The PDK used here is ASAP7 with modified .lib files: the timing, capacitance and power values were changed, while the .lef, .gds and wire RC files are unchanged. All results below are for the modified .lib, and differ from what the original PDK gives.

$ cat src/rtl/traceback_reader.sv
// Walks a stored traceback path from (0,0) to the end cell. Each coordinate
// step is turned into one alignment symbol, sent out with a valid/ready handshake.
module traceback_reader #(
  parameter int         LENGTH      = 10,
  parameter int         CWIDTH      = 2,
  parameter int         CORD_LENGTH = 8,
  parameter int         ADDR_WIDTH  = 5,
  parameter logic [1:0] TOP_DIR     = 2'b00,
  parameter logic [1:0] LEFT_DIR    = 2'b01,
  parameter logic [1:0] CORNER_DIR  = 2'b10
) (
  input  logic                       clk,
  input  logic                       reset,
  input  logic                       start,
  input  logic [ADDR_WIDTH-1:0]      count,
  input  logic [LENGTH*CWIDTH-1:0]   s1,
  input  logic [LENGTH*CWIDTH-1:0]   s2,
  output logic                       ren,
  output logic [ADDR_WIDTH-1:0]      raddr,
  input  logic [2*CORD_LENGTH-1:0]   rdata,
  output logic                       out_valid,
  input  logic                       out_ready,
  output logic [1:0]                 out_op,
  output logic [CWIDTH-1:0]          out_c1,
  output logic [CWIDTH-1:0]          out_c2,
  output logic                       out_last,
  output logic                       busy,
  output logic                       done,
  output logic                       error
);

  localparam int SW = LENGTH*CWIDTH;
  localparam int DW = 2*CORD_LENGTH;
  localparam logic [CORD_LENGTH-1:0] LAST_CORD = CORD_LENGTH'(LENGTH-1);

  typedef enum logic [2:0] {S_IDLE, S_READ, S_CAPTURE, S_EMIT, S_DONE, S_ERR} state_e;

  state_e                  state_q, state_d;
  logic [ADDR_WIDTH-1:0]   addr_q;
  logic                    first_q;
  logic                    cph_q;
  logic [DW-1:0]           wd_q, prev_q;
  logic [1:0]              op_q;
  logic [CWIDTH-1:0]       c1_q, c2_q;
  logic                    last_q;

  logic                    start_acc;
  logic [CORD_LENGTH-1:0]  x, y, dx, dy;
  logic                    viol;
  logic [1:0]              step_op;
  logic [CWIDTH-1:0]       step_c1, step_c2;

  function automatic logic [CWIDTH-1:0] char_at(input logic [SW-1:0] s,
                                                input logic [CORD_LENGTH-1:0] idx);
    logic [CWIDTH-1:0] r;
    r = '0;
    for (int k = 0; k < LENGTH; k++)
      if (idx == CORD_LENGTH'(k)) r = s[(LENGTH-1-k)*CWIDTH +: CWIDTH];
    return r;
  endfunction

  assign start_acc = start && (state_q == S_IDLE || state_q == S_DONE || state_q == S_ERR);

  assign x  = wd_q[DW-1:CORD_LENGTH];
  assign y  = wd_q[CORD_LENGTH-1:0];
  assign dx = x - prev_q[DW-1:CORD_LENGTH];
  assign dy = y - prev_q[CORD_LENGTH-1:0];

  // Classify the captured word against the previous one; wd_q is stable in phase 1.
  always_comb begin
    step_op = CORNER_DIR;
    viol    = 1'b0;
    if (first_q) begin
      viol = (x != '0) || (y != '0);
    end else if (dx == CORD_LENGTH'(1) && dy == CORD_LENGTH'(1)) begin
      step_op = CORNER_DIR;
    end else if (dx == '0 && dy == CORD_LENGTH'(1)) begin
      step_op = TOP_DIR;
    end else if (dx == CORD_LENGTH'(1) && dy == '0) begin
      step_op = LEFT_DIR;
    end else begin
      viol = 1'b1;
    end
    if (x > LAST_CORD || y > LAST_CORD) viol = 1'b1;
    if (addr_q == '0 && (x != LAST_CORD || y != LAST_CORD)) viol = 1'b1;
    step_c1 = (step_op == LEFT_DIR) ? '0 : char_at(s1, y);
    step_c2 = (step_op == TOP_DIR)  ? '0 : char_at(s2, x);
  end

  always_ff @(posedge clk or negedge reset) begin
    if (!reset) state_q <= S_IDLE;
    else        state_q <= state_d;
  end

  always_comb begin
    state_d = state_q;
    case (state_q)
      S_IDLE, S_DONE, S_ERR:
        if (start_acc) state_d = (count == '0) ? S_ERR : S_READ;
      S_READ:    state_d = S_CAPTURE;
      // Phase 0 latches rdata, phase 1 validates the latched word.
      S_CAPTURE: if (cph_q) state_d = viol ? S_ERR : S_EMIT;
      S_EMIT:    if (out_ready) state_d = (addr_q == '0) ? S_DONE : S_READ;
      default:   state_d = S_IDLE;
    endcase
  end

  always_comb begin
    ren       = (state_q == S_READ);
    raddr     = addr_q;
    out_valid = (state_q == S_EMIT);
    busy      = (state_q == S_READ) || (state_q == S_CAPTURE) || (state_q == S_EMIT);
    done      = (state_q == S_DONE);
    error     = (state_q == S_ERR);
    out_op    = op_q;
    out_c1    = c1_q;
    out_c2    = c2_q;
    out_last  = last_q;
  end

  always_ff @(posedge clk or negedge reset) begin
    if (!reset) begin
      addr_q  <= '0;
      first_q <= 1'b0;
      cph_q   <= 1'b0;
      wd_q    <= '0;
      prev_q  <= '0;
      op_q    <= '0;
      c1_q    <= '0;
      c2_q    <= '0;
      last_q  <= 1'b0;
    end else begin
      cph_q <= (state_q == S_CAPTURE) && !cph_q;
      if (start_acc) begin
        addr_q  <= count - ADDR_WIDTH'(1);
        first_q <= 1'b1;
      end
      if (state_q == S_CAPTURE && !cph_q) wd_q <= rdata;
      if (state_q == S_CAPTURE && cph_q && !viol) begin
        op_q    <= step_op;
        c1_q    <= step_c1;
        c2_q    <= step_c2;
        last_q  <= (addr_q == '0);
        prev_q  <= wd_q;
        first_q <= 1'b0;
      end
      if (state_q == S_EMIT && out_ready && addr_q != '0) addr_q <= addr_q - ADDR_WIDTH'(1);
    end
  end

endmodule

$ cat config.mk
export PLATFORM = asap7
export DESIGN_NAME = traceback_reader
export DESIGN_NICKNAME = d
export VERILOG_FILES = /design/src/rtl/traceback_reader.sv
export SDC_FILE = /design/constraint.sdc
export NUM_CORES = 1
export LEC_CHECK = 0
export BUFFER_PORTS_ARGS = -buffer_cell BUFx4_ASAP7_75t_R
export CAP_MARGIN = 5
export CORE_MARGIN = 1.5
export CORE_UTILIZATION = 52
export CORNER = TC
export DETAILED_ROUTE_END_ITERATION = 6
export GPL_TIMING_DRIVEN = 0
export HOLD_SLACK_MARGIN = 2.0
export PLACE_DENSITY = 0.89
export SYNTH_ARGS = -nofsm -noshare
export SYNTH_HDL_FRONTEND = slang
export SYNTH_SLANG_ARGS = --single-unit
export TC_NLDM_LIB_FILES = /design/modified/asap7sc7p5t_AO_RVT_TT_nldm_211120.lib /design/modified/asap7sc7p5t_INVBUF_RVT_TT_nldm_220122.lib /design/modified/asap7sc7p5t_OA_RVT_TT_nldm_211120.lib /design/modified/asap7sc7p5t_SIMPLE_RVT_TT_nldm_211120.lib /design/modified/asap7sc7p5t_SEQ_RVT_TT_nldm_220123.lib
$ cat constraint.sdc
# times in ps, capacitances in fF
create_clock -name clk -period 469 [get_ports clk]
set_clock_uncertainty 15 [all_clocks]
set_input_delay 0 -clock clk [delete_from_list [all_inputs] [get_ports clk]]
set_output_delay 0 -clock clk [all_outputs]
set_load 2 [all_outputs]
$ cat asap7_excerpts/config.mk
# Some lines of asap7/config.mk
# The design's config.mk overrides what is set with ?=.
export DONT_USE_CELLS          = *x1p*_ASAP7* *xp*_ASAP7*
export DONT_USE_CELLS          += SDF* ICG*
export IO_PLACER_H             ?= M4
export IO_PLACER_V             ?= M5
export MIN_ROUTING_LAYER       ?= M2
export MIN_CLK_ROUTING_LAYER   ?= M4
export MAX_ROUTING_LAYER       ?= M7
$ cat asap7_excerpts/tech.lef
# Some lines of asap7/lef/asap7_tech_1x_201209.lef
LAYER M2
  TYPE ROUTING ;
  DIRECTION HORIZONTAL ;
  WIDTH 0.018 ;
  PITCH 0.045 0.036 ;
END M2
LAYER M3
  TYPE ROUTING ;
  DIRECTION VERTICAL ;
  PITCH 0.036 ;
  WIDTH 0.018 ;
END M3
LAYER M4
  TYPE ROUTING ;
  DIRECTION HORIZONTAL ;
  PITCH 0.048 ;
  WIDTH 0.024 ;
END M4
LAYER M5
  TYPE ROUTING ;
  DIRECTION VERTICAL ;
  PITCH 0.048 ;
  WIDTH 0.024 ;
END M5
LAYER M6
  TYPE ROUTING ;
  DIRECTION HORIZONTAL ;
  PITCH 0.064 ;
  WIDTH 0.032 ;
END M6
LAYER M7
  TYPE ROUTING ;
  DIRECTION VERTICAL ;
  PITCH 0.064 ;
  WIDTH 0.032 ;
  TYPE ROUTING ;
  DIRECTION VERTICAL ;
END M7
# Some lines of asap7/lef/asap7sc7p5t_28_R_1x_220121a.lef
SITE asap7sc7p5t
  CLASS CORE ;
  SIZE 0.054 BY 0.270 ;
END asap7sc7p5t
$ cat asap7_excerpts/setRC.tcl
# Some lines of asap7/setRC.tcl
# Resistance in kohm and capacitance in fF, per um of wire. Final timing uses extracted values instead.
set_layer_rc -layer M2 -resistance 4.62311E-02 -capacitance 1.84542E-01
set_layer_rc -layer M3 -resistance 3.63251E-02 -capacitance 1.53955E-01
set_layer_rc -layer M4 -resistance 2.03083E-02 -capacitance 1.89434E-01
set_layer_rc -layer M5 -resistance 1.93005E-02 -capacitance 1.71593E-01
set_layer_rc -layer M6 -resistance 1.18619E-02 -capacitance 1.76146E-01
set_layer_rc -layer M7 -resistance 1.25311E-02 -capacitance 1.47030E-01
set_wire_rc -signal -resistance 3.23151E-02 -capacitance 1.73323E-01
set_wire_rc -clock -resistance 5.13971E-02 -capacitance 1.44549E-01
$ cat asap7_excerpts/modified/cells.lib
/* modified .lib (not the original values) */
/* Excerpt of the modified library that the flow read. It holds, for a selection of cell families,
   the type with the most total area after synthesis of the first run. It also covers part of the
   worst setup path after layout of the first run. Delay tables are given for some arcs of that
   path, cut to the rows and columns near its slews and loads. Of an arc's conditions, only those
   that set its delay on the path are kept. The other tables are samples, cut to their first index
   points. All files have the units and conditions of the first. Everything else is left out. */
/* /design/modified/asap7sc7p5t_AO_RVT_TT_nldm_211120.lib (modified) */
library (asap7sc7p5t_AO_RVT_TT_nldm_211120) {
  delay_model : table_lookup;
  capacitive_load_unit (1,ff);
  leakage_power_unit : "1pW";
  time_unit : "1ps";
  voltage_unit : "1V";
  nom_voltage : 0.7;
  lu_table_template (delay_template_7x7_x1) {
    variable_1 : input_net_transition;
    variable_2 : total_output_net_capacitance;
  }
  power_lut_template (power_template_7x7_x1) {
    variable_1 : input_transition_time;
    variable_2 : total_output_net_capacitance;
  }
  cell (AO21x1_ASAP7_75t_R) {
    area : 0.08748;
    leakage_power () {
      value : 59.4532;
    }
    pin (Y) {
      direction : output;
      function : "(A1 * A2) + (B)";
      internal_power () {
        related_pin : "B";
        when : "(!A1 * !A2)";
        rise_power (power_template_7x7_x1) {
          index_1 ("5, 10, 20");
          index_2 ("0.72, 1.44");
          values ( \
            "0.093997, 0.0977672", \
            "0.0901282, 0.0936854", \
            "0.0863375, 0.0893355" \
          );
        }
      }
    }
    pin (A1) {
      direction : input;
      capacitance : 0.45038;
    }
    pin (A2) {
      direction : input;
      capacitance : 0.461716;
    }
    pin (B) {
      direction : input;
      capacitance : 0.462297;
    }
  }
  cell (AOI21x1_ASAP7_75t_R) {
    area : 0.11664;
    pin (Y) {
      direction : output;
      function : "(!A1 * !B) + (!A2 * !B)";
      timing () {
        related_pin : "A2";
        timing_sense : negative_unate;
        timing_type : combinational;
        cell_rise (delay_template_7x7_x1) {
          index_1 ("5, 10");
          index_2 ("0.72, 1.44, 2.88");
          values ( \
            "9.02299, 11.5126, 16.442", \
            "10.2297, 12.7501, 17.6851" \
          );
        }
      }
    }
    pin (A1) {
      direction : input;
      capacitance : 0.901141;
    }
    pin (A2) {
      direction : input;
      capacitance : 0.780264;
    }
    pin (B) {
      direction : input;
      capacitance : 0.91884;
    }
  }
}
/* /design/modified/asap7sc7p5t_INVBUF_RVT_TT_nldm_220122.lib (modified) */
library (asap7sc7p5t_INVBUF_RVT_TT_nldm_211120) {
  lu_table_template (delay_template_7x7_x1) {
    variable_1 : input_net_transition;
    variable_2 : total_output_net_capacitance;
  }
  cell (BUFx12f_ASAP7_75t_R) {
    area : 0.26244;
    pin (Y) {
      direction : output;
      function : "A";
      timing () {
        related_pin : "A";
        timing_sense : positive_unate;
        timing_type : combinational;
        cell_fall (delay_template_7x7_x1) {
          index_1 ("10, 20, 40");
          index_2 ("5.76, 11.52");
          values ( \
            "11.2353, 12.7027", \
            "13.4059, 14.868", \
            "17.1051, 18.6154" \
          );
        }
      }
    }
    pin (A) {
      direction : input;
      capacitance : 1.89773;
    }
  }
  cell (BUFx2_ASAP7_75t_R) {
    area : 0.0729;
    leakage_power () {
      value : 109.141;
    }
    pin (Y) {
      direction : output;
      function : "A";
    }
    pin (A) {
      direction : input;
      capacitance : 0.432766;
    }
  }
  cell (INVx1_ASAP7_75t_R) {
    area : 0.04374;
    leakage_power () {
      value : 26.091;
    }
    pin (Y) {
      direction : output;
      function : "!A";
      timing () {
        related_pin : "A";
        timing_sense : negative_unate;
        timing_type : combinational;
        cell_fall (delay_template_7x7_x1) {
          index_1 ("40, 80");
          index_2 ("0.72, 1.44");
          values ( \
            "14.7286, 19.7831", \
            "19.2668, 26.3269" \
          );
        }
      }
    }
    pin (A) {
      direction : input;
      capacitance : 0.551736;
    }
  }
}
/* /design/modified/asap7sc7p5t_OA_RVT_TT_nldm_211120.lib (modified) */
library (asap7sc7p5t_OA_RVT_TT_nldm_211120) {
  lu_table_template (delay_template_7x7_x1) {
    variable_1 : input_net_transition;
    variable_2 : total_output_net_capacitance;
  }
  power_lut_template (power_template_7x7_x1) {
    variable_1 : input_transition_time;
    variable_2 : total_output_net_capacitance;
  }
  cell (OA211x2_ASAP7_75t_R) {
    area : 0.11664;
    leakage_power () {
      value : 137.848;
    }
    pin (Y) {
      direction : output;
      function : "(A1 * B * C) + (A2 * B * C)";
      timing () {
        related_pin : "A1";
        timing_sense : positive_unate;
        timing_type : combinational;
        cell_rise (delay_template_7x7_x1) {
          index_1 ("5, 10");
          index_2 ("1.44, 2.88");
          values ( \
            "15.1085, 17.513", \
            "15.9178, 18.3252" \
          );
        }
      }
      internal_power () {
        related_pin : "C";
        when : "(!A1 * A2 * B)";
        rise_power (power_template_7x7_x1) {
          index_1 ("5, 10");
          index_2 ("1.44, 2.88");
          values ( \
            "0.116769, 0.120604", \
            "0.115546, 0.119468" \
          );
        }
      }
    }
    pin (A1) {
      direction : input;
      capacitance : 0.551544;
    }
    pin (A2) {
      direction : input;
      capacitance : 0.584106;
    }
    pin (B) {
      direction : input;
      capacitance : 0.445008;
    }
    pin (C) {
      direction : input;
      capacitance : 0.457033;
    }
  }
}
/* /design/modified/asap7sc7p5t_SIMPLE_RVT_TT_nldm_211120.lib (modified) */
library (asap7sc7p5t_SIMPLE_RVT_TT_nldm_211120) {
  lu_table_template (delay_template_7x7_x1) {
    variable_1 : input_net_transition;
    variable_2 : total_output_net_capacitance;
  }
  cell (AND2x2_ASAP7_75t_R) {
    area : 0.08748;
    leakage_power () {
      value : 119.829;
    }
    pin (Y) {
      direction : output;
      function : "(A * B)";
      timing () {
        related_pin : "A";
        timing_sense : positive_unate;
        timing_type : combinational;
        cell_rise (delay_template_7x7_x1) {
          index_1 ("5, 10, 20");
          index_2 ("1.44, 2.88");
          values ( \
            "19.8178, 23.4722", \
            "21.0531, 24.6965", \
            "23.4076, 27.0447" \
          );
        }
      }
    }
    pin (A) {
      direction : input;
      capacitance : 0.44466;
    }
    pin (B) {
      direction : input;
      capacitance : 0.484216;
    }
  }
  cell (FAx1_ASAP7_75t_R) {
    area : 0.20412;
    pin (CON) {
      direction : output;
      function : "(!A * !B) + (!A * !CI) + (!B * !CI)";
      timing () {
        related_pin : "CI";
        timing_sense : negative_unate;
        timing_type : combinational;
        when : "(!A * B)";
        cell_rise (delay_template_7x7_x1) {
          index_1 ("10, 20, 40");
          index_2 ("0.72, 1.44, 2.88");
          values ( \
            "19.6709, 25.36, 36.5619", \
            "22.6285, 28.4031, 39.5897", \
            "28.893, 34.8722, 46.0641" \
          );
        }
      }
    }
    pin (SN) {
      direction : output;
      function : "(A * B * !CI) + (A * !B * CI) + (!A * B * CI) + (!A * !B * !CI)";
    }
    pin (A) {
      direction : input;
      capacitance : 2.19235;
    }
    pin (B) {
      direction : input;
      capacitance : 2.39605;
    }
    pin (CI) {
      direction : input;
      capacitance : 1.79335;
    }
  }
  cell (MAJx2_ASAP7_75t_R) {
    area : 0.13122;
    leakage_power () {
      value : 108.153;
    }
    pin (Y) {
      direction : output;
      function : "(A * B) + (A * C) + (B * C)";
    }
    pin (A) {
      direction : input;
      capacitance : 0.717142;
    }
    pin (B) {
      direction : input;
      capacitance : 1.35325;
    }
    pin (C) {
      direction : input;
      capacitance : 1.15081;
    }
  }
  cell (NAND2x1_ASAP7_75t_R) {
    area : 0.08748;
    leakage_power () {
      value : 42.8807;
    }
    pin (Y) {
      direction : output;
      function : "(!A) + (!B)";
      timing () {
        related_pin : "A";
        timing_sense : negative_unate;
        timing_type : combinational;
        cell_rise (delay_template_7x7_x1) {
          index_1 ("5, 10");
          index_2 ("0.72, 1.44");
          values ( \
            "9.96202, 12.8076", \
            "11.6088, 14.5478" \
          );
        }
      }
    }
    pin (A) {
      direction : input;
      capacitance : 0.92087;
    }
    pin (B) {
      direction : input;
      capacitance : 0.921008;
    }
  }
  cell (NOR2x1_ASAP7_75t_R) {
    area : 0.08748;
    leakage_power () {
      value : 39.3901;
    }
    pin (Y) {
      direction : output;
      function : "(!A * !B)";
      timing () {
        related_pin : "A";
        timing_sense : negative_unate;
        timing_type : combinational;
        cell_rise (delay_template_7x7_x1) {
          index_1 ("5, 10, 20");
          index_2 ("0.72, 1.44, 2.88");
          values ( \
            "8.26157, 10.759, 15.6791", \
            "9.60001, 12.1172, 17.0628", \
            "11.7251, 14.526, 19.4982" \
          );
        }
      }
    }
    pin (A) {
      direction : input;
      capacitance : 1.07146;
    }
    pin (B) {
      direction : input;
      capacitance : 1.08838;
    }
  }
  cell (OR3x1_ASAP7_75t_R) {
    area : 0.08748;
    leakage_power () {
      value : 57.2962;
    }
    pin (Y) {
      direction : output;
      function : "(A) + (B) + (C)";
    }
    pin (A) {
      direction : input;
      capacitance : 0.697981;
    }
    pin (B) {
      direction : input;
      capacitance : 0.652613;
    }
    pin (C) {
      direction : input;
      capacitance : 0.652951;
    }
  }
  cell (OR5x1_ASAP7_75t_R) {
    area : 0.11664;
    pin (Y) {
      direction : output;
      function : "(A) + (B) + (C) + (D) + (E)";
      timing () {
        related_pin : "E";
        timing_sense : positive_unate;
        timing_type : combinational;
        cell_fall (delay_template_7x7_x1) {
          index_1 ("10, 20, 40");
          index_2 ("1.44, 2.88");
          values ( \
            "45.4354, 51.9198", \
            "47.1174, 53.5965", \
            "50.0048, 56.4748" \
          );
        }
      }
    }
    pin (A) {
      direction : input;
      capacitance : 0.60966;
    }
    pin (B) {
      direction : input;
      capacitance : 0.554207;
    }
    pin (C) {
      direction : input;
      capacitance : 0.552247;
    }
    pin (D) {
      direction : input;
      capacitance : 0.55299;
    }
    pin (E) {
      direction : input;
      capacitance : 0.597014;
    }
  }
  cell (TIEHIx1_ASAP7_75t_R) {
    area : 0.04374;
    leakage_power () {
      value : 0.63132;
    }
    pin (H) {
      direction : output;
      function : "1";
    }
  }
  cell (XNOR2x2_ASAP7_75t_R) {
    area : 0.16038;
    leakage_power () {
      value : 203.422;
    }
    pin (Y) {
      direction : output;
      function : "(A * B) + (!A * !B)";
      timing () {
        related_pin : "A";
        timing_sense : positive_unate;
        timing_type : combinational;
        when : "B";
        cell_fall (delay_template_7x7_x1) {
          index_1 ("10, 20, 40");
          index_2 ("1.44, 2.88, 5.76");
          values ( \
            "24.2618, 27.3828, 32.4961", \
            "26.4308, 29.5806, 34.7019", \
            "30.5979, 33.702, 38.8308" \
          );
        }
      }
    }
    pin (A) {
      direction : input;
      capacitance : 0.855936;
    }
    pin (B) {
      direction : input;
      capacitance : 0.827506;
    }
  }
}
/* /design/modified/asap7sc7p5t_SEQ_RVT_TT_nldm_220123.lib (modified) */
library (asap7sc7p5t_SEQ_RVT_TT_nldm_220123) {
  lu_table_template (delay_template_7x7) {
    variable_1 : input_net_transition;
    variable_2 : total_output_net_capacitance;
  }
  power_lut_template (passive_power_template_7x1) {
    variable_1 : input_transition_time;
  }
  cell (DFFASRHQNx1_ASAP7_75t_R) {
    area : 0.37908;
    leakage_power () {
      value : 181.79;
    }
    pin (QN) {
      direction : output;
      function : "IQN";
      timing () {
        related_pin : "CLK";
        timing_sense : non_unate;
        timing_type : rising_edge;
        cell_rise (delay_template_7x7) {
          index_1 ("10, 20");
          index_2 ("0.72, 1.44, 2.88");
          values ( \
            "51.9505, 57.0317, 65.3958", \
            "55.2388, 60.3369, 68.692" \
          );
        }
      }
    }
    pin (CLK) {
      direction : input;
      capacitance : 0.439754;
      internal_power () {
        when : "(!D * !RESETN * !SETN * !QN)";
        rise_power (passive_power_template_7x1) {
          index_1 ("5, 10, 20");
          values ( \
            "0.178899, 0.176952, 0.173683" \
          );
        }
      }
    }
    pin (D) {
      direction : input;
      capacitance : 0.533595;
    }
    pin (RESETN) {
      direction : input;
      capacitance : 0.7028;
    }
    pin (SETN) {
      direction : input;
      capacitance : 1.02548;
    }
    ff (IQN,IQNN) {
      clear : "!SETN";
      clocked_on : "CLK";
      next_state : "!D";
      preset : "!RESETN";
    }
  }
}
# results with the modified .lib
### The excerpt's cells in the synthesized netlist of the first run

Cells by type
* DFFASRHQNx1: count 49, area of all instances 18.575 sq um
* AO21x1: count 49, area of all instances 4.287 sq um
* OA211x2: count 26, area of all instances 3.033 sq um
* XNOR2x2: count 18, area of all instances 2.887 sq um
* AND2x2: count 30, area of all instances 2.624 sq um
* NOR2x1: count 27, area of all instances 2.362 sq um
* INVx1: count 52, area of all instances 2.274 sq um
* BUFx2: count 26, area of all instances 1.895 sq um
* AOI21x1: count 16, area of all instances 1.866 sq um
* NAND2x1: count 17, area of all instances 1.487 sq um
* OR3x1: count 12, area of all instances 1.050 sq um
* MAJx2: count 7, area of all instances 0.919 sq um
* BUFx12f: count 2, area of all instances 0.525 sq um
* OR5x1: count 4, area of all instances 0.467 sq um
* FAx1: count 2, area of all instances 0.408 sq um
* TIEHIx1: count 1, area of all instances 0.044 sq um
* other types (27): count 127, area of all instances 15.076 sq um
* all cells: count 465, area of all instances 59.778 sq um

### Cell delays on the worst setup path of the routed design of the first run

With extracted wires. A load is pins plus wire; the timer also models wire resistance, so a delay can differ from the table's value at that load.

* kind: register to register
* launch clock arrival: 34.1 ps

Arcs
* DFFASRHQNx1: pins CLK -> QN, edges rise -> rise, wire delay to the input 0.0 ps, input slew 15.9 ps, load capacitance 0.66 fF, cell delay 53.4 ps, output arrival 87.6 ps
* BUFx3: pins A -> Y, edges rise -> rise, wire delay to the input 0.1 ps, input slew 17.6 ps, load capacitance 8.22 fF, cell delay 17.8 ps, output arrival 105.4 ps
* INVx5: pins A -> Y, edges rise -> fall, wire delay to the input 1.2 ps, input slew 18.8 ps, load capacitance 6.39 fF, cell delay 13.1 ps, output arrival 119.7 ps
* OR2x2: pins B -> Y, edges fall -> fall, wire delay to the input 0.3 ps, input slew 15.4 ps, load capacitance 1.87 fF, cell delay 23.8 ps, output arrival 143.8 ps
* FAx1: pins CI -> CON, edges fall -> rise, wire delay to the input 0.1 ps, input slew 12.0 ps, load capacitance 1.28 fF, cell delay 24.7 ps, output arrival 168.6 ps
* INVx1: pins A -> Y, edges rise -> fall, wire delay to the input 0.1 ps, input slew 48.8 ps, load capacitance 1.20 fF, cell delay 19.3 ps, output arrival 188.0 ps
* MAJx2: pins C -> Y, edges fall -> fall, wire delay to the input 0.1 ps, input slew 21.5 ps, load capacitance 1.79 fF, cell delay 32.1 ps, output arrival 220.2 ps
* MAJx2: pins C -> Y, edges fall -> fall, wire delay to the input 0.3 ps, input slew 13.4 ps, load capacitance 0.91 fF, cell delay 27.8 ps, output arrival 248.3 ps
* XNOR2x2: pins A -> Y, edges fall -> fall, wire delay to the input 0.1 ps, input slew 11.2 ps, load capacitance 1.43 fF, cell delay 24.5 ps, output arrival 272.8 ps
* OR5x1: pins E -> Y, edges fall -> fall, wire delay to the input 0.1 ps, input slew 10.2 ps, load capacitance 1.50 fF, cell delay 45.7 ps, output arrival 318.6 ps
* OR5x1: pins C -> Y, edges fall -> fall, wire delay to the input 0.1 ps, input slew 19.7 ps, load capacitance 1.64 fF, cell delay 45.9 ps, output arrival 364.6 ps
* OR3x1: pins B -> Y, edges fall -> fall, wire delay to the input 0.2 ps, input slew 20.7 ps, load capacitance 2.77 fF, cell delay 35.5 ps, output arrival 400.2 ps
* AO21x1: pins A2 -> Y, edges fall -> fall, wire delay to the input 0.5 ps, input slew 23.8 ps, load capacitance 1.01 fF, cell delay 22.4 ps, output arrival 423.2 ps
* BUFx6f: pins A -> Y, edges fall -> fall, wire delay to the input 0.1 ps, input slew 10.5 ps, load capacitance 8.53 fF, cell delay 12.7 ps, output arrival 436.0 ps
* BUFx12f: pins A -> Y, edges fall -> fall, wire delay to the input 1.9 ps, input slew 11.6 ps, load capacitance 10.60 fF, cell delay 12.1 ps, output arrival 450.0 ps
* AOI21x1: pins A2 -> Y, edges fall -> rise, wire delay to the input 1.8 ps, input slew 9.8 ps, load capacitance 0.78 fF, cell delay 10.4 ps, output arrival 462.2 ps

* arrival time: 462.3 ps
* data required time: 470.3 ps
* setup slack: 8.0 ps

# results with the modified .lib
==> results.md, run 1 <==
* WL M2 at 489 um
* Number of global-route vias before repair at 5001
* Longest Clk Path Bufs at 2
* Net Sw Frac at 48.37%
* Worst Path Max Fanout at 10
* CP peak stage delay at 53 ps
* Syn avg cell area at 0.1286 sq um
* Worst slew pin tran at 148.1 ps
* Final wirelength at 1.496 mm
* Pin count of the biggest net entering global routing at 50
* NumNets Final at 751
* Antenna Cells at 0
* Die X at 13.72 um
* Post-synth ARST share at 100.0%
* CTS Sinks at 49
* Max_cap viols at 0
* Buffers on Ports at 81
* Iteration-0 DRC count of the detailed router at 139
* Root Driver: BUFx4
* Pint at 369.7 uW
* Seq/Total Area, Yosys at 31.07%
* Post-synth top flop: DFFASRHQNx1
* Fmax achieved at 2169 MHz
* Routed len/inst at 1.963 um
* Syn Std Cell Area at 59.78 sq um
* Setup violations, final at 0
* Worst EP required at 470 ps
* Clock transition at path regs at 16 ps
* Failing checks: negative hold slack
* Routed Antenna Nets at 0
* Crit start category: flip-flop
* DR vias at 5343
* Area contributors post-synth: DFFASRHQNx1, AO21x1, OA211x2
* Status: finished with violations
* Clock power share at 8.0%
* Cell Count, Final, Fillers Out at 762
* Remaining DRCs at 0
* Share of cells above drive strength 1 at 47.81%
* Grt total ovfl at 0
* HPWL after DPL at 1.097 mm
* Tcrit/Tclk final at 98.30%
* Ports at 82
* Clk Latency, worst-skew pair at 36 ps
* Final Hold Viols at 3
* Die span in y at 13.72 um
* #FFs+latches synth at 49
* Power Density at 9025 nW/um^2
* Placed cells at 672
* CP cell instances: BUFx3 -> INVx5 -> OR2x2 -> FAx1 -> INVx1 -> MAJx2 -> MAJx2 -> XNOR2x2 -> OR5x1 -> OR5x1 -> OR3x1 -> AO21x1 -> BUFx6f -> BUFx12f -> AOI21x1
* Post-Syn Instances at 465
* Critical path arrival at 462 ps
* RePlAce Congestion at 0.5758
* Hold crit path type: in2async
* M3 WL at 786 um
* Synth warn at 1
* WL M4 at 154 um
* DRT Pass-1 Iters at 4
* Post-synth cell types at 43
* TritonCTS clock tree: done
* First-pass GRT wire length at 2.423 mm
* Worst vdd ir at 4.861 mV
* H-Tree Depth at 2
* Top cell type's share of synthesized area at 31.07%
* Hold_ws at -3.908 ps
* Slowest-stage cell, CP: DFFASRHQNx1
* GRT Overall Usage at 9.524%
* Initial Utilization at 53.09%
* WS Path Type: reg2reg
* Total CTS buffers at 5
* Row count at 39
* Synth area leader: DFFASRHQNx1
* Seq pwr share at 16.8%
* Pins Over Slew Limit at 0
* NetSw at 346.4 uW
* Worst R2R Path Depth at 15
* Die footprint at 188.3 sq um
* P&R area growth vs syn at 32.76%
* Core area at 112.6 sq um
* CP Capture Type: flip-flop
* Vias per cell at 7.012
* P_leak at 0.04630 uW
* Final non-filler cell area at 79.36 sq um
* Period minus WS final at 461.0 ps
* Placed inst area at 72.43 sq um
* Gate power share at 75.1%
* Slew HR at 53.71%
==> sequential cells by signal, summed over array words and instances, names as in the netlist <==
| name | cells |
|---|---|
| cph_q | 1 |
| wd_q | 16 |
| out_op | 2 |
| out_last | 1 |
| state_q | 3 |
| out_c2 | 2 |
| raddr | 5 |
| first_q | 1 |
| prev_q | 16 |
| out_c1 | 2 |
==> per-stage QoR <==
| stage | utilization, % | power, uW | setup WS (ps) | setup TNS, ps |
|---|---|---|---|---|
| global route | 70.49 | 744.0 | -2.535 | -12.83 |
| finish | 70.49 | 716.2 | 7.978 | 0 |
| floorplan | - | 535.9 | 10.27 | 0 |
| detailed placement | 64.34 | 619.2 | -20.44 | -151.9 |
| global placement | 64.34 | 607.7 | -14.05 | -83.54 |
| CTS | 70.28 | 706.6 | 0.8032 | 0 |
==> cell usage after synthesis (3+ instances only) <==
library cell and number:
AND4x1 8, XOR2x2 6, BUFx2 26, OR5x1 4
OA22x2 3, AO21x1 49, INVx1 52, OR3x1 12
OA211x2 26, NAND2x1 17, AO32x1 7, AOI21x1 16
AND2x2 30, XNOR2x2 18, AO22x1 10, AND3x1 24
OA21x2 16, OR2x2 8, NOR3x1 4, NOR2x1 27
OAI21x1 6, AOI22x1 4, OR4x1 4, MAJx2 7
DFFASRHQNx1 49, AO221x1 8
==> cell families after synthesis <==
family,Yosys count,share of synthesized area (%)
compound gates,154,29.20
other cells,1,0.07317
xor+xnor,24,6.439
buf+inv,86,8.902
fa+ha+maj,9,2.220
flops,49,31.07
simple gates,142,22.10
==> area by class of cell <==
| class | instances | area, sq um |
|---|---|---|
| Inverter | 55 | 2.624 |
| Fill cell | 548 | 33.23 |
| Timing Repair Buffer | 164 | 14.38 |
| Sequential cell | 49 | 18.57 |
| Multi-Input combinational cell | 329 | 35.84 |
| Buffer | 31 | 2.799 |
| Tie cell | 49 | 2.143 |
| Clock buffer | 7 | 0.7290 |
| Tap cell | 78 | 2.274 |
==> power by group through the flow <==
stage          Clock, uW  Combinational (uW)  Sequential [uW]
6_report            57.5                 538              121
5_1_grt             60.1                 561              123
2_1_floorplan          0                 418              118
3_3_place_gp           0                 487              120
4_1_cts             56.8                 530              120
3_5_place_dp           0                 498              122
==> metal layers <==
layer | global-route usage (%) | share of wire (%)
M2 | 20.12 | 33
M3 | 20.84 | 53
M4 | 2.226 | 10
M5 | 2.773 | 4.3
M6 | 0 | 0
M7 | 0 | 0
==> path summary, 6_finish.rpt <==
path | end | start | slack [ps]
max | prev_q[2]$_DFFE_PN0P_ | wd_q[8]$_DFFE_PN0P_ | 8
max reg2reg | prev_q[2]$_DFFE_PN0P_ | wd_q[8]$_DFFE_PN0P_ | 8
min in group clk | state_q[2]$_DFFE_PN0P_ | count[2] | 3
min | raddr[0]$_DFFE_PN0P_ | reset | -4
max in group asynchronous | wd_q[6]$_DFFE_PN0P_ | reset | 401
min reg2reg | out_c1[1]$_DFFE_PN0P_ | out_c1[1]$_DFFE_PN0P_ | 42
==> cells in the final DEF (no fill, tap or decap), types with 2 or more instances in the layout <==
cell	netlist	routed
AND2x2	30	30
AND3x1	24	24
AND4x1	8	8
AND5x1	2	2
AO21x1	49	49
AO221x1	8	8
AO22x1	10	10
AO22x2	2	2
AO32x1	7	7
AOI21x1	16	16
AOI22x1	4	4
BUFx12f	2	2
BUFx2	26	104
BUFx3	0	5
BUFx4	1	88
BUFx4f	1	2
DFFASRHQNx1	49	49
FAx1	2	2
INVx1	52	50
INVx2	2	2
MAJx2	7	7
NAND2x1	17	17
NAND3x1	2	2
NOR2x1	27	27
NOR3x1	4	4
OA211x2	26	26
OA21x2	16	16
OA22x2	3	3
OAI21x1	6	6
OAI22x1	2	2
OR2x2	8	8
OR3x1	12	12
OR4x1	4	4
OR5x1	4	4
TIEHIx1	1	49
XNOR2x2	18	18
XOR2x2	6	6
==> timing repair <==
item / in CTS / in global routing
cloned: 0 / 0
hold buffers: 79 / 0
setup buffers: 2 / 2
pin swaps: 1 / 2
setup endpoints to repair: 14 / 13
endpoints found under the hold margin: 72 / 0
resized for setup: 2 / 4
==> worst max-delay path, delay by kind of cell, from the launching register on <==
| family | cells | cell delay, ps |
|---|---|---|
| simple gates | 4 | 151 |
| compound gates | 2 | 33 |
| xor+xnor | 1 | 24 |
| flops | 1 | 53 |
| fa+ha+maj | 3 | 85 |
| buf+inv | 5 | 75 |
Power figures use the tool's default switching activity.
==> inputs of run 2 (changes only) <==
--- a/config.mk
+++ b/config.mk
@@ -13,7 +13,7 @@
 export DETAILED_ROUTE_END_ITERATION = 6
 export GPL_TIMING_DRIVEN = 0
 export HOLD_SLACK_MARGIN = 2.0
-export PLACE_DENSITY = 0.89
+export PLACE_DENSITY = 0.8
 export SYNTH_ARGS = -nofsm -noshare
 export SYNTH_HDL_FRONTEND = slang
 export SYNTH_SLANG_ARGS = --single-unit
# results with the modified .lib
==> results.md, run 2 (synthesis gave the netlist of run 1 again) <==
* Status: complete, no violations
* Worst slew pin tran at 163.1 ps
* Max_cap viols at 0
* Period minus WS final at 456.4 ps
* Buffers on Ports at 81
* WL M2 at 480 um
* Gate power share at 75.1%
* TritonCTS clock tree: done
* Critical path arrival at 459 ps
* Commonest non-fill, non-tap cell in the layout: BUFx2
* Crit start category: flip-flop
* P_leak at 0.04673 uW
* M3 WL at 744 um
* Initial Utilization at 53.09%
* DR vias at 5267
* Worst EP required at 471 ps
* DRT Pass-1 Iters at 4
* Die footprint at 188.3 sq um
* Setup_tns at 0 ps
* Die span in y at 13.72 um
* P&R area growth vs syn at 33.59%
* Fmax achieved at 2191 MHz
* Remaining DRCs at 0
* Vias per cell at 6.849
* Worst vdd ir at 4.815 mV
* Most frequent cells in the layout: BUFx2, BUFx4, INVx1
* Pint at 369.4 uW
* CP peak stage delay at 54 ps
* NetSw at 345.5 uW
* Ports at 82
* RSZ-0062 raised after global routing: no
* Share of cells above drive strength 1 at 48.34%
* Total CTS buffers at 5
* Layout Utilization at 70.93%
* FF-to-FF End: prev_q[0]$_DFFE_PN0P_
* Number of global-route vias before repair at 5026
* WL M4 at 163 um
* Worst R2R Path Depth at 15
* Root Driver: BUFx4
* First-pass GRT wire length at 2.359 mm
* Slowest-stage cell, CP: DFFASRHQNx1
* Clock transition at path regs at 17 ps
* Grt total ovfl at 0
* R2r setup slk at 13 ps
* CP cell instances: BUFx3 -> INVx5 -> OR2x2 -> FAx1 -> INVx1 -> MAJx2 -> MAJx2 -> XNOR2x2 -> OR5x1 -> OR5x1 -> OR3x1 -> AO21x1 -> BUFx6f -> BUFx12f -> AOI21x1
* Tcrit/Tclk final at 97.31%
* Iteration-0 DRC count of the detailed router at 129
* Pins Over Slew Limit at 0
* Core area at 112.6 sq um
* Worst Path Max Fanout at 10
* CTS Sinks at 49
* Net Sw Frac at 48.32%
* Clk Latency, worst-skew pair at 36 ps
* Pin count of the biggest net entering global routing at 50
* Hold_ws at 0.7322 ps
* Crit path to: prev_q[0]$_DFFE_PN0P_
* H-Tree Depth at 2
* Clock power share at 8.1%
* WS Path Type: reg2reg
* Final Hold Viols at 0
* Longest Clk Path Bufs at 2
* Antenna Cells at 0
* Final wirelength at 1.445 mm
* Crit. Startpoint: wd_q[8]$_DFFE_PN0P_
* GRT Overall Usage at 9.229%
* RePlAce Congestion at 0.5714
* Slew HR at 49.04%
* HPWL after DPL at 1.065 mm
* NumNets Final at 757
* Setup violations, final at 0
* Die X at 13.72 um
* Row count at 39
* Routed len/inst at 1.879 um
* CP Capture Type: flip-flop
* Hold crit path type: in2async
* Power Density at 8954 nW/um^2
* FF-to-FF Start: wd_q[8]$_DFFE_PN0P_
* Routed Antenna Nets at 0
* Seq pwr share at 16.8%
* Fill cells at 593
-- run 2: per-stage QoR --
step                setup WS (ps)  power (uW)  instance area, sq um  std cells
floorplan                   10.27       535.9                 61.89        513
global placement           -13.26       609.8                 72.43        672
detailed placement         -19.91       617.4                 72.43        672
CTS                      0.008438       708.3                 79.55        766
global route                1.573       745.3                 79.85        769
finish                      12.60       715.0                 79.85        769
-- run 2: what timing repair did --
item                                   4_1_cts  5_1_grt
setup endpoints to repair                   19       24
hold buffers                                84        0
setup buffers                                2        3
endpoints found under the hold margin       74        0
resized for setup                            2        3
pin swaps                                    2        2
gates cloned                                 0        0
-- run 2: worst min-delay path by stage --
stage | startpoint | depth (start not counted) | to
floorplan | reset | 0 | cph_q$_DFF_PN0_
global route | count[1] | 4 | raddr[1]$_DFFE_PN0P_
finish | reset | 6 | raddr[2]$_DFFE_PN0P_
detailed placement | reset | 1 | raddr[2]$_DFFE_PN0P_
CTS | count[3] | 6 | raddr[3]$_DFFE_PN0P_
global placement | reset | 1 | raddr[2]$_DFFE_PN0P_
-- run 2: cell type report --
cell class                 instances  area [sq um]  area share (%)
tap                               78         2.274           2.848
buffer                            31         2.799           3.506
inverter                          55         2.610           3.268
tie                               49         2.143           2.684
timing repair buffer             170         14.83           18.57
multi-input combinational        329         35.84           44.88
clock inverter                     2        0.1750          0.2191
sequential                        49         18.57           23.26
clock buffer                       6        0.6124          0.7668
-- run 2: layer usage --
layer	vias to the layer above	track usage, %	part of all wire, %
M1	2033	-	-
M2	2779	19.79	33
M3	399	19.93	51
M4	56	2.371	11
M5	0	2.498	3.9
M6	0	0	0
M7	-	0	0
-- run 2: critical path: cells and delay by family, from the launching register on --
kind,cells,cell delay (ps)
and+or+nand+nor,4,146
adders and majority gates,3,85
buffers and inverters,5,76
DFF,1,54
AOI/OAI and AO/OA,2,31
xor gates and xnor gates,1,25
-- run 2: power groups by stage --
stage	clock [uW]	combinational [uW]	sequential (uW)
2_1_floorplan	0	418	118
3_3_place_gp	0	490	120
3_5_place_dp	0	496	121
4_1_cts	58.4	530	120
5_1_grt	61.3	562	122
6_report	57.7	537	120
